==> src/rtl/trace_bus_writer.sv <==
// trace_bus_writer: timestamps profiling events, buffers them and writes 2-word records
// (w0 = {end, 23'd0, id}, w1 = cycle count) into a word ring in memory over the host bus.
// Latency: event captured in its strobe cycle; first request 2 cycles later; >= 4 cycles/record.
// Backpressure: none upstream; events that cannot be buffered are counted in drop_cnt_o.
// Ports: clk_i/rst_ni (async active-low); en_i, evt_valid_i, evt_id_i, evt_end_i event input;
//        host_* simple-system bus initiator (one outstanding write); wr_ptr_o ring word index;
//        drop_cnt_o saturating drop count; err_o sticky bus error; full_o ring exhausted.
// Build option TRACE_WRAP_EN: ring wraps forever (full_o tied 0); when undefined the ring
// stops after one pass, full_o sets and all later events are dropped.

// trace_fifo: generic first-word-fall-through FIFO.
// Latency: pushed word visible at head the cycle after push.
// Backpressure: caller must not push when count == Depth unless popping in the same cycle.
module trace_fifo #(
    parameter int Width = 64,
    parameter int Depth = 4
) (
    input  logic                   clk,
    input  logic                   rst_n,
    input  logic                   push_vld,
    input  logic [Width-1:0]       push_dat,
    input  logic                   pop_vld,
    output logic [Width-1:0]       head_dat,
    output logic [$clog2(Depth):0] count
);
    localparam int Aw = $clog2(Depth);

    logic [Width-1:0] mem [Depth];
    logic [Aw-1:0]    rd_ptr;
    logic [Aw-1:0]    wr_ptr;

    always_ff @(posedge clk or negedge rst_n) begin
        if (!rst_n) begin
            rd_ptr <= '0;
            wr_ptr <= '0;
            count  <= '0;
        end else begin
            if (push_vld) wr_ptr <= wr_ptr + Aw'(1);
            if (pop_vld)  rd_ptr <= rd_ptr + Aw'(1);
            case ({push_vld, pop_vld})
                2'b10:   count <= count + (Aw+1)'(1);
                2'b01:   count <= count - (Aw+1)'(1);
                default: count <= count;
            endcase
        end
    end

    // Storage needs no reset: head is only observed while count is non-zero.
    always_ff @(posedge clk) begin
        if (push_vld) mem[wr_ptr] <= push_dat;
    end

    assign head_dat = mem[rd_ptr];
endmodule

module trace_bus_writer #(
    parameter logic [31:0] BufBase   = 32'h0010_0000,
    parameter int          BufWords  = 256,
    parameter int          FifoDepth = 4
) (
    input  logic                        clk_i,
    input  logic                        rst_ni,
    input  logic                        en_i,
    input  logic                        evt_valid_i,
    input  logic [7:0]                  evt_id_i,
    input  logic                        evt_end_i,
    output logic                        host_req_o,
    input  logic                        host_gnt_i,
    output logic                        host_we_o,
    output logic [3:0]                  host_be_o,
    output logic [31:0]                 host_addr_o,
    output logic [31:0]                 host_wdata_o,
    input  logic                        host_rvalid_i,
    input  logic                        host_err_i,
    output logic [$clog2(BufWords)-1:0] wr_ptr_o,
    output logic [15:0]                 drop_cnt_o,
    output logic                        err_o,
    output logic                        full_o
);
    localparam int PtrW = $clog2(BufWords);
    localparam int CntW = $clog2(FifoDepth) + 1;

    typedef enum logic [2:0] {IDLE, REQ0, WAIT0, REQ1, WAIT1} state_t;

    state_t          state;
    state_t          state_nxt;
    logic [31:0]     cyc_cnt;
    logic [CntW-1:0] fifo_cnt;
    logic [63:0]     head_dat;
    logic            pop;
    logic            push;
    logic            drop;
    logic            can_push;
    logic            more;
    logic            ring_last;
    logic [PtrW-1:0] ptr_odd;

    // A record retires when its second word is acknowledged.
    assign pop = (state == WAIT1) && host_rvalid_i;

    // A full FIFO still takes an event in the cycle its head retires.
    assign can_push = !full_o && ((fifo_cnt != CntW'(FifoDepth)) || pop);
    assign push     = evt_valid_i && en_i && can_push;
    assign drop     = evt_valid_i && en_i && !can_push;
    assign more     = (fifo_cnt > CntW'(1)) || push;

`ifdef TRACE_WRAP_EN
    assign ring_last = 1'b0;
    assign full_o    = 1'b0;
`else
    // Without wrapping, the record at the last slot pair ends the capture for good.
    assign ring_last = (wr_ptr_o == PtrW'(BufWords - 2));

    always_ff @(posedge clk_i or negedge rst_ni) begin
        if (!rst_ni)               full_o <= 1'b0;
        else if (pop && ring_last) full_o <= 1'b1;
    end
`endif

    trace_fifo #(.Width(64), .Depth(FifoDepth)) u_fifo (
        .clk      (clk_i),
        .rst_n    (rst_ni),
        .push_vld (push),
        .push_dat ({cyc_cnt, evt_end_i, 23'd0, evt_id_i}),
        .pop_vld  (pop),
        .head_dat (head_dat),
        .count    (fifo_cnt)
    );

    always_ff @(posedge clk_i or negedge rst_ni) begin
        if (!rst_ni) begin
            cyc_cnt    <= '0;
            wr_ptr_o   <= '0;
            drop_cnt_o <= '0;
            err_o      <= 1'b0;
        end else begin
            cyc_cnt <= cyc_cnt + 32'd1;
            if (pop) wr_ptr_o <= wr_ptr_o + PtrW'(2);
            if (drop && (drop_cnt_o != 16'hFFFF)) drop_cnt_o <= drop_cnt_o + 16'd1;
            if (host_rvalid_i && host_err_i) err_o <= 1'b1;
        end
    end

    always_ff @(posedge clk_i or negedge rst_ni) begin
        if (!rst_ni) state <= IDLE;
        else         state <= state_nxt;
    end

    always_comb begin
        state_nxt = state;
        unique case (state)
            IDLE:    if ((fifo_cnt != '0) && !full_o) state_nxt = REQ0;
            REQ0:    if (host_gnt_i) state_nxt = WAIT0;
            WAIT0:   if (host_rvalid_i) state_nxt = REQ1;
            REQ1:    if (host_gnt_i) state_nxt = WAIT1;
            WAIT1:   if (host_rvalid_i) state_nxt = (more && !ring_last) ? REQ0 : IDLE;
            default: state_nxt = IDLE;
        endcase
    end

    // wr_ptr_o is always even, so the second word's index is wr_ptr_o with bit 0 set.
    assign ptr_odd = {wr_ptr_o[PtrW-1:1], 1'b1};

    // Request outputs depend only on state, pointer and FIFO head, all of which hold
    // still until the grant, so the bus sees stable address/data while waiting.
    always_comb begin
        host_req_o   = 1'b0;
        host_we_o    = 1'b0;
        host_be_o    = 4'h0;
        host_addr_o  = 32'h0;
        host_wdata_o = 32'h0;
        unique case (state)
            REQ0: begin
                host_req_o   = 1'b1;
                host_we_o    = 1'b1;
                host_be_o    = 4'hF;
                host_addr_o  = BufBase + 32'({wr_ptr_o, 2'b00});
                host_wdata_o = head_dat[31:0];
            end
            REQ1: begin
                host_req_o   = 1'b1;
                host_we_o    = 1'b1;
                host_be_o    = 4'hF;
                host_addr_o  = BufBase + 32'({ptr_odd, 2'b00});
                host_wdata_o = head_dat[63:32];
            end
            default: ;
        endcase
    end
endmodule

==> config.mk <==
export PLATFORM = ihp-sg13g2
export DESIGN_NAME = trace_bus_writer
export DESIGN_NICKNAME = d
export VERILOG_FILES = /design/src/rtl/trace_bus_writer.sv
export SDC_FILE = /design/constraint.sdc
export NUM_CORES = 1
export LEC_CHECK = 0
export BUFFER_PORTS_ARGS = -buffer_cell sg13g2_buf_2
export CAP_MARGIN = 10
export CORE_MARGIN = 24
export CORE_UTILIZATION = 59
export CTS_CLUSTER_DIAMETER = 30
export CTS_CLUSTER_SIZE = 6
export DETAILED_ROUTE_END_ITERATION = 10
export PLACE_DENSITY = 0.9
export SLEW_MARGIN = 25
export SYNTH_ARGS = -nofsm -noshare
export SYNTH_HDL_FRONTEND = slang
export SYNTH_SLANG_ARGS = --single-unit
==> constraint.sdc <==
create_clock -name clk_i -period 3.1 [get_ports clk_i]
set_input_delay 0.31 -clock clk_i [delete_from_list [all_inputs] [get_ports clk_i]]
set_output_delay 0.31 -clock clk_i [all_outputs]
set_load 0.01 [all_outputs]
==> results.json, run 1 <==
{
  "status": "complete, but fails checks",
  "violations": "max-fanout violations",
  "synth_area_leader_cell": "dfrbpq_1",
  "hold_class": "input port to register",
  "num-fill-cells": 996,
  "peakVddDrop_mv": 5.086,
  "synth_cell_types": 32,
  "period_share_pct": 76.38,
  "start_util_pct": 60.99,
  "multi_input_area_sq_mm": 0.007187,
  "htree_levels": 4,
  "leakage_nw": 721.4,
  "mostFrequentLayoutCells": "dfrbpq_1 (231), mux2_1 (166), tiehi (164)",
  "root_buffer": "buf_8",
  "ys_warn_count": 1,
  "totalWireLength_microns": 39290,
  "ys_seq_elements": 231,
  "dieHeight_microns": 231.3,
  "synth_comb_area_leader": "multiplexers",
  "postCtsSetupRepairBufs": 0,
  "cpMostUsedCell": "buf_2",
  "syn-cell-area_sq_mm": 0.01982,
  "vias": 7209,
  "drv_fanout": 1,
  "seq_area_sq_mm": 0.01132,
  "required_ns": 2.79,
  "wl_per_cell_microns": 34.16,
  "nets": 1130,
  "overflow": 0,
  "synth_cells": 807,
  "seq_area_frac_synth_pct": 57.11,
  "grt_pass1_wl_microns": 59210,
  "areaGrowthSynthToFinish_pct": 27.25,
  "drt_pass1_iterations": 4,
  "crit_path_start_kind": "register",
  "synth_top_area_share_pct": 57.11,
  "drive_above_1_share_pct": 17.39,
  "synth_top_flop_cell": "dfrbpq_1",
  "slew_viol_final": 0,
  "coreArea_sq_mm": 0.03249,
  "path_cells": "buf_2, buf_1, mux4_1, nand2_1, a21oi_1, buf_2",
  "antenna_found_initial": 0,
  "placed_cell_area_sq_mm": 0.02118,
  "drc": 0,
  "crit_path_end_kind": "output pin",
  "cp.arrival_ns": 2.06,
  "drt-initial-drc-count": 444,
  "finalCriticalPeriod_ns": 2.368,
  "drv_cap": 0,
  "num_rows": 47,
  "cts-buffers-inserted": 79,
  "p_per_area_mw_per_mm2": 485.2,
  "grt_setup_unrepaired": "false",
  "cts_hold_buffers": 0,
  "tightest_slew_ns": 0.5958,
  "ant_nets": 0,
  "die-area_sq_mm": 0.05348,
  "design_area_sq_mm": 0.02521,
  "crit_path_max_incr_delay_ns": 0.37,
  "whs_ns": 0.1283,
  "grt_pass1_vias": 7542,
  "tritoncts": "built",
  "grt_max_degree": 17,
  "taps": 0,
  "cts_sinks": 231,
  "io-pin-count": 112,
  "synthXorXnorAreaFrac_pct": 4.175,
  "diodes": 0,
  "gp_congestion": 0.6039,
  "critPathSlowestCell": "dfrbpq_1",
  "finalHoldViolCount": 0,
  "finalSetupTns_ns": 0,
  "fin_skew_ns": 0.007384,
  "crit_type": "register to output pin",
  "crit_fanout": 8,
  "finalSetupViolations": 0,
  "layout_commonest_cell": "dfrbpq_1",
  "grtUsageTotal_pct": 9.628,
  "fmax_ghz": 0.4223,
  "via_per_inst": 6.269,
  "clk_pin_slew_ns": 0.02,
  "avgSynthCellArea_sq_um": 24.55,
  "synth_compound_area_share_pct": 1.208,
  "clk_latency_ns": 0.39,
  "max-clock-path-buffers": 3,
  "post_cts_resized": 0,
  "relSlewSlack_pct": 76.24,
  "die_w_microns": 231.3,
  "io_buffers": 87,
  "synthTopCellsByArea": "dfrbpq_1 (57%), mux2_1 (15%), mux4_1 (7.9%)",
  "dp_hpwl_microns": 23960,
  "synthMuxAreaShare_pct": 23.08,
  "synth-simple-area-share_pct": 7.801
}
==> flip-flops by register name (all words and copies together) (netlist names) <==
register / cells
cyc_cnt: 32
drop_cnt_o: 16
err_o: 1
full_o: 1
state: 3
u_fifo.count: 3
u_fifo.mem: 164
u_fifo.rd_ptr: 2
u_fifo.wr_ptr: 2
wr_ptr_o: 7
==> through the flow <==
step           worst slack (ns)  cells  total power [mW]  util [%]
2_1_floorplan             1.656    993             6.336         -
5_1_grt                  0.6023   1150             12.52     77.61
4_1_cts                  0.7036   1150             12.22     77.61
6_report                 0.7322   1150             12.23     77.61
3_5_place_dp             0.8664   1033             6.754     65.20
3_3_place_gp              1.055   1033             6.694     65.20
==> critical path: cells and delay by family (launching register included) <==
| kind | cells | cell delay, ns |
|---|---|---|
| simple gates | 1 | 0.10 |
| mux | 1 | 0.28 |
| flops | 1 | 0.37 |
| compound gates | 1 | 0.14 |
| buf+inv | 3 | 0.77 |
==> worst paths after layout <==
kind / to / slack (ns) / depth (start not counted) / startpoint
max in group asynchronous: u_fifo.count[1] / 2.12 / 4 / rst_ni
hold / removal: err_o / 0.13 / 2 / host_err_i
setup / recovery: host_wdata_o[6] / 0.73 / 6 / u_fifo.rd_ptr[0]
setup reg to reg: u_fifo.mem[1][8] / 0.85 / 7 / state[2]
hold reg to reg: state[1] / 0.29 / 1 / state[2]
min in group asynchronous: cyc_cnt[10] / 0.20 / 1 / rst_ni
==> synthesized netlist by cell type, types with 4 or more instances <==
cell type,count
dfrbpq_1,231
mux2_1,166
buf_1,72
mux4_1,41
xnor2_1,39
nand2_1,33
nor2b_1,27
buf_8,24
nand3_1,22
nand4_1,18
xor2_1,18
and2_1,13
nand2b_1,13
a21oi_1,12
inv_1,11
buf_2,10
nor3_1,9
o21ai_1,9
and4_1,7
nor2_1,6
buf_4,4
or2_1,4
==> report_power, final <==
part	internal (mW)	switching, mW	total (mW)
Combinational	1.09	0.809	1.90
Sequential	4.69	0.257	4.95
Clock	3.99	1.40	5.39
Total	9.77	2.47	12.2
==> layout make-up <==
class	instances	area share, %
multi-input combinational	453	28.50
clock buffer	89	15.23
tie	188	5.411
timing repair buffer	150	4.979
sequential	231	44.88
inverter	11	0.2375
clock inverter	28	0.7556
==> layer usage <==
| metal | wire [microns] | vias up | GRT usage, % |
|---|---|---|---|
| Metal1 | - | 3493 | - |
| Metal2 | 21860 | 3497 | 25.48 |
| Metal3 | 16060 | 219 | 14.10 |
| Metal4 | 1368 | 0 | 0.1934 |
| Metal5 | 0 | - | 0 |
==> cell families (layout without fill, tap and decap cells) <==
family                    count (synthesis)  after routing
AOI/OAI and AO/OA                        25             25
xor gates and xnor gates                 57             57
buffers and inverters                   121            278
DFF                                     231            231
muxes                                   207            207
other                                     2            188
and+or+nand+nor                         164            164
Note: power is estimated with default switching activity, not from simulation.
==> run 2: changes to the inputs <==
clock period = 2.4 ns   (was 3.1 ns; I/O delays follow)
==> results.json, run 2 (synthesis results as in run 1) <==
{
  "status": "complete, but fails checks",
  "violations": "max-fanout violations",
  "nets": 1135,
  "multi_input_area_sq_mm": 0.007187,
  "htree_levels": 4,
  "overflow": 0,
  "cp.arrival_ns": 1.74,
  "num-fill-cells": 1002,
  "largest-register": "u_fifo.mem",
  "wl_metal2_microns": 21240,
  "largest_reg_flops": 164,
  "seq_area_sq_mm": 0.01132,
  "slew_viol_final": 0,
  "dpl.cell_count": 1042,
  "clk_pin_slew_ns": 0.02,
  "pre_cts_slack_ns": 0.5212,
  "path_buf_inv": 3,
  "crit_path_end_kind": "output pin",
  "grt_pass1_wl_microns": 58920,
  "grt_setup_unrepaired": "false",
  "fmax_ghz": 0.5039,
  "period_share_pct": 82.69,
  "grt_max_degree": 17,
  "finalSetupViolations": 0,
  "finalCriticalPeriod_ns": 1.985,
  "crit_path_max_incr_delay_ns": 0.43,
  "crit_type": "register to output pin",
  "areaGrowthSynthToFinish_pct": 27.63,
  "tritoncts": "built",
  "relSlewSlack_pct": 83.48,
  "whs_ns": 0.05455,
  "placed_cell_area_sq_mm": 0.02130,
  "max-clock-path-buffers": 3,
  "drv_cap": 0,
  "peakVddDrop_mv": 5.921,
  "wl_per_cell_microns": 33.19,
  "drc": 0,
  "root_buffer": "buf_8",
  "critPathTopFamily": "buffers and inverters",
  "cts-buffers-inserted": 75,
  "coreArea_sq_mm": 0.03249,
  "p_per_area_mw_per_mm2": 620.4,
  "design_area_sq_mm": 0.02529,
  "route.metal4.wl_microns": 1324,
  "taps": 0,
  "via_per_inst": 6.197,
  "antenna_found_initial": 0,
  "dieHeight_microns": 231.3,
  "grtUsageTotal_pct": 9.545,
  "start_util_pct": 60.99,
  "wl_metal3_microns": 15930,
  "finalSetupTns_ns": 0,
  "dp_hpwl_microns": 23570,
  "post_cts_resized": 0,
  "cts_sinks": 231,
  "leakage_nw": 714.4,
  "layout_commonest_cell": "dfrbpq_1",
  "totalWireLength_microns": 38500,
  "fin_skew_ns": 0.006699,
  "tightest_slew_ns": 0.4142,
  "finalHoldViolCount": 0,
  "crit_path_start_kind": "register",
  "drt-initial-drc-count": 467,
  "mostFrequentLayoutCells": "dfrbpq_1 (231), mux2_1 (166), tiehi (164)",
  "diodes": 0,
  "critPathSlowestCell": "dfrbpq_1",
  "die_w_microns": 231.3,
  "grt_pass1_vias": 7512,
  "ant_nets": 0,
  "crit_fanout": 8,
  "path_cells": "buf_8, buf_2, mux4_1, nand2_1, a21oi_1, buf_2",
  "reg_top3": "u_fifo.mem (164), cyc_cnt (32), drop_cnt_o (16)",
  "cpMostUsedCell": "buf_2",
  "vias": 7189,
  "gp_congestion": 0.6004,
  "drv_fanout": 1,
  "drive_above_1_share_pct": 17.84,
  "cts_hold_buffers": 0,
  "die-area_sq_mm": 0.05348,
  "hold_class": "input port to register",
  "required_ns": 2.16,
  "num_rows": 47,
  "io-pin-count": 112,
  "clk_latency_ns": 0.39,
  "drt_pass1_iterations": 4,
  "worst_slack_ns": 0.4155,
  "io_buffers": 87,
  "postCtsSetupRepairBufs": 0,
  "finalNonFillerCells": 1160
}
[run 2: cell type report]
| type | instances | share of cell area [%] |
|---|---|---|
| tie | 188 | 5.395 |
| clock buffer | 87 | 15.00 |
| inverter | 11 | 0.2368 |
| timing repair buffer | 159 | 5.424 |
| clock inverter | 31 | 0.7749 |
| multi-input combinational | 453 | 28.42 |
| sequential | 231 | 44.75 |
[run 2: power breakdown]
part	switching (mW)	internal, mW	total (mW)
logic	0.998	1.44	2.44
clock network	1.77	5.09	6.85
registers	0.344	6.06	6.40
[run 2: worst reg2reg max path: cells and delay by family (launching register included)]
| kind | cells | stage delay [ns] |
|---|---|---|
| flops | 1 | 0.28 |
| xor+xnor | 1 | 0.16 |
| simple gates | 4 | 1.36 |
[run 2: stage by stage]
stage / power (mW) / utilization, %
after floorplan: 8.184 / -
after global placement: 8.682 / 65.56
after detailed placement: 8.742 / 65.56
after CTS: 15.68 / 77.84
after global routing: 16.07 / 77.84
final: 15.69 / 77.84
[run 2: layer usage]
layer / vias up / part of all wire [%] / global-route usage [%]
Metal5: - / 0 / 0
Metal4: 0 / 3.4 / 0.08060
Metal1: 3507 / - / -
Metal3: 220 / 41 / 13.97
Metal2: 3462 / 55 / 25.38
[run 2: worst paths after layout]
check,startpoint,end,slack [ns],depth (start not counted)
max,u_fifo.rd_ptr[0],host_wdata_o[0],0.42,6
min,host_gnt_i,state[2],0.05,3
max reg2reg,cyc_cnt[2],cyc_cnt[31],0.44,5
min reg2reg,state[2],state[1],0.28,1
max in group asynchronous,rst_ni,err_o,1.62,4
min in group asynchronous,rst_ni,cyc_cnt[31],0.13,1
==> run 3: changes to the inputs <==
CORE_UTILIZATION = 53   (was 59)
PLACE_DENSITY = 0.86   (was 0.9)
clock period = 1.8 ns   (was 2.4 ns; I/O delays follow)
==> results.json, run 3 (synthesis results as in run 1) <==
{
  "drt_pass1_iterations": 4,
  "finalNonFillerCells": 1187,
  "nets": 1161,
  "grt_max_degree": 17,
  "dp_hpwl_microns": 24030,
  "drv_fanout": 1,
  "drc": 0,
  "areaGrowthSynthToFinish_pct": 29.81,
  "tightest_slew_ns": 0.3841,
  "gp_congestion": 0.5832,
  "die_w_microns": 241.4,
  "antenna_found_initial": 0,
  "grt_setup_unrepaired": "true",
  "cp.arrival_ns": 1.59,
  "mostFrequentLayoutCells": "dfrbpq_1 (231), mux2_1 (166), tiehi (164)",
  "fmax_ghz": 0.5636,
  "num-fill-cells": 1304,
  "p_per_area_mw_per_mm2": 827.0,
  "fin_skew_ns": 0.006499,
  "design_area_sq_mm": 0.02572,
  "relSlewSlack_pct": 84.68,
  "cts-buffers-inserted": 75,
  "cts_sinks": 231,
  "io-pin-count": 112,
  "tritoncts": "built",
  "root_buffer": "buf_8",
  "finalSetupViolations": 0,
  "p_total_mw": 21.27,
  "finalHoldViolCount": 0,
  "crit_path_end_kind": "output pin",
  "clk_latency_ns": 0.39,
  "io_buffers": 87,
  "whs_ns": 0.02394,
  "hold_class": "input port to register",
  "start_util_pct": 54.33,
  "placed_cell_area_sq_mm": 0.02139,
  "grt_pass1_vias": 7648,
  "fin_util_pct": 70.53,
  "dpl.cell_count": 1052,
  "die-area_sq_mm": 0.05825,
  "crit_fanout": 6,
  "via_per_inst": 6.127,
  "ant_nets": 0,
  "period_share_pct": 98.57,
  "seq_area_sq_mm": 0.01132,
  "vias": 7273,
  "taps": 0,
  "status": "complete, but fails checks",
  "worst_slack_ns": 0.02571,
  "coreArea_sq_mm": 0.03647,
  "violations": "max-fanout violations",
  "drv_cap": 0,
  "multi_input_area_sq_mm": 0.007194,
  "overflow": 0,
  "wl_per_cell_microns": 32.87,
  "grtUsageTotal_pct": 8.891,
  "htree_levels": 4,
  "peakVddDrop_mv": 9.878,
  "crit_path_start_kind": "register",
  "largest-register": "u_fifo.mem",
  "dieHeight_microns": 241.4,
  "pre_cts_slack_ns": 0.1486,
  "layout_commonest_cell": "dfrbpq_1",
  "reg_top3": "u_fifo.mem (164), cyc_cnt (32), drop_cnt_o (16)",
  "leakage_nw": 943.3,
  "totalWireLength_microns": 39020,
  "required_ns": 1.62,
  "diodes": 0,
  "slew_viol_final": 0,
  "drive_above_1_share_pct": 19.38,
  "crit_type": "register to output pin",
  "max-clock-path-buffers": 3,
  "drt-initial-drc-count": 508,
  "clk_pin_slew_ns": 0.02,
  "finalSetupTns_ns": 0,
  "largest_reg_flops": 164,
  "grt_pass1_wl_microns": 59530,
  "finalCriticalPeriod_ns": 1.774,
  "num_rows": 50
}
-- run 3: cell count changes in the layout (fill, tap and decap cells not counted) --
cell / change
buf_2: +16
dlygate4sd3_1: +12
buf_8: +5
inv_1: -4
inv_4: +3
buf_1: -2
inv_2: -2
nand2_1: -2
nand2_2: +2
buf_4: -1
-- run 3: worst max-delay path, cell delays in order (launching register included) --
cell and delay, ns:
dfrbpq_1 0.31, buf_1 0.34, mux4_1 0.31, nand2_1 0.05, a21oi_1 0.09, buf_2 0.11
-- run 3: cell type report --
class                      instances  area share, %
clock buffer                      91          15.12
clock inverter                    28         0.7406
inverter                          11         0.2398
multi-input combinational        453          27.97
sequential                       231          43.99
tie                              188          5.304
timing repair buffer             185          6.638
-- run 3: per-layer routing --
| metal | part of all wire [%] | routed length, microns | vias up | track usage [%] |
|---|---|---|---|---|
| Metal1 | - | - | 3550 | - |
| Metal2 | 55 | 21440 | 3507 | 23.71 |
| Metal3 | 41 | 16100 | 216 | 12.79 |
| Metal4 | 3.8 | 1473 | 0 | 0.2688 |
| Metal5 | 0 | 0 | - | 0 |
-- run 3: timing repair --
action	4_1_cts	5_1_grt
endpoints found under the hold margin	21	0
setup buffers	2	2
pin swaps	0	1
hold buffers	12	0
resized for setup	3	3
setup endpoints to repair	24	121
-- run 3: path summary, 6_finish.rpt --
path                            slack, ns             start                 to  cells after the start
worst min register to register       0.29    drop_cnt_o[13]     drop_cnt_o[13]                      1
worst min-delay path                 0.02       evt_id_i[6]   u_fifo.mem[1][6]                      2
worst max-delay path                 0.03  u_fifo.rd_ptr[0]    host_wdata_o[0]                      5
max in group asynchronous            1.18            rst_ni        cyc_cnt[19]                      3
worst max register to register       0.07          state[2]  u_fifo.mem[1][34]                      7
min in group asynchronous            0.04            rst_ni           state[1]                      1
-- run 3: power breakdown --
part,total (mW),internal [mW],switching (mW)
Clock,9.36,6.95,2.42
Sequential,8.52,8.07,0.446
Combinational,3.39,1.97,1.41
Total,21.3,17.0,4.28
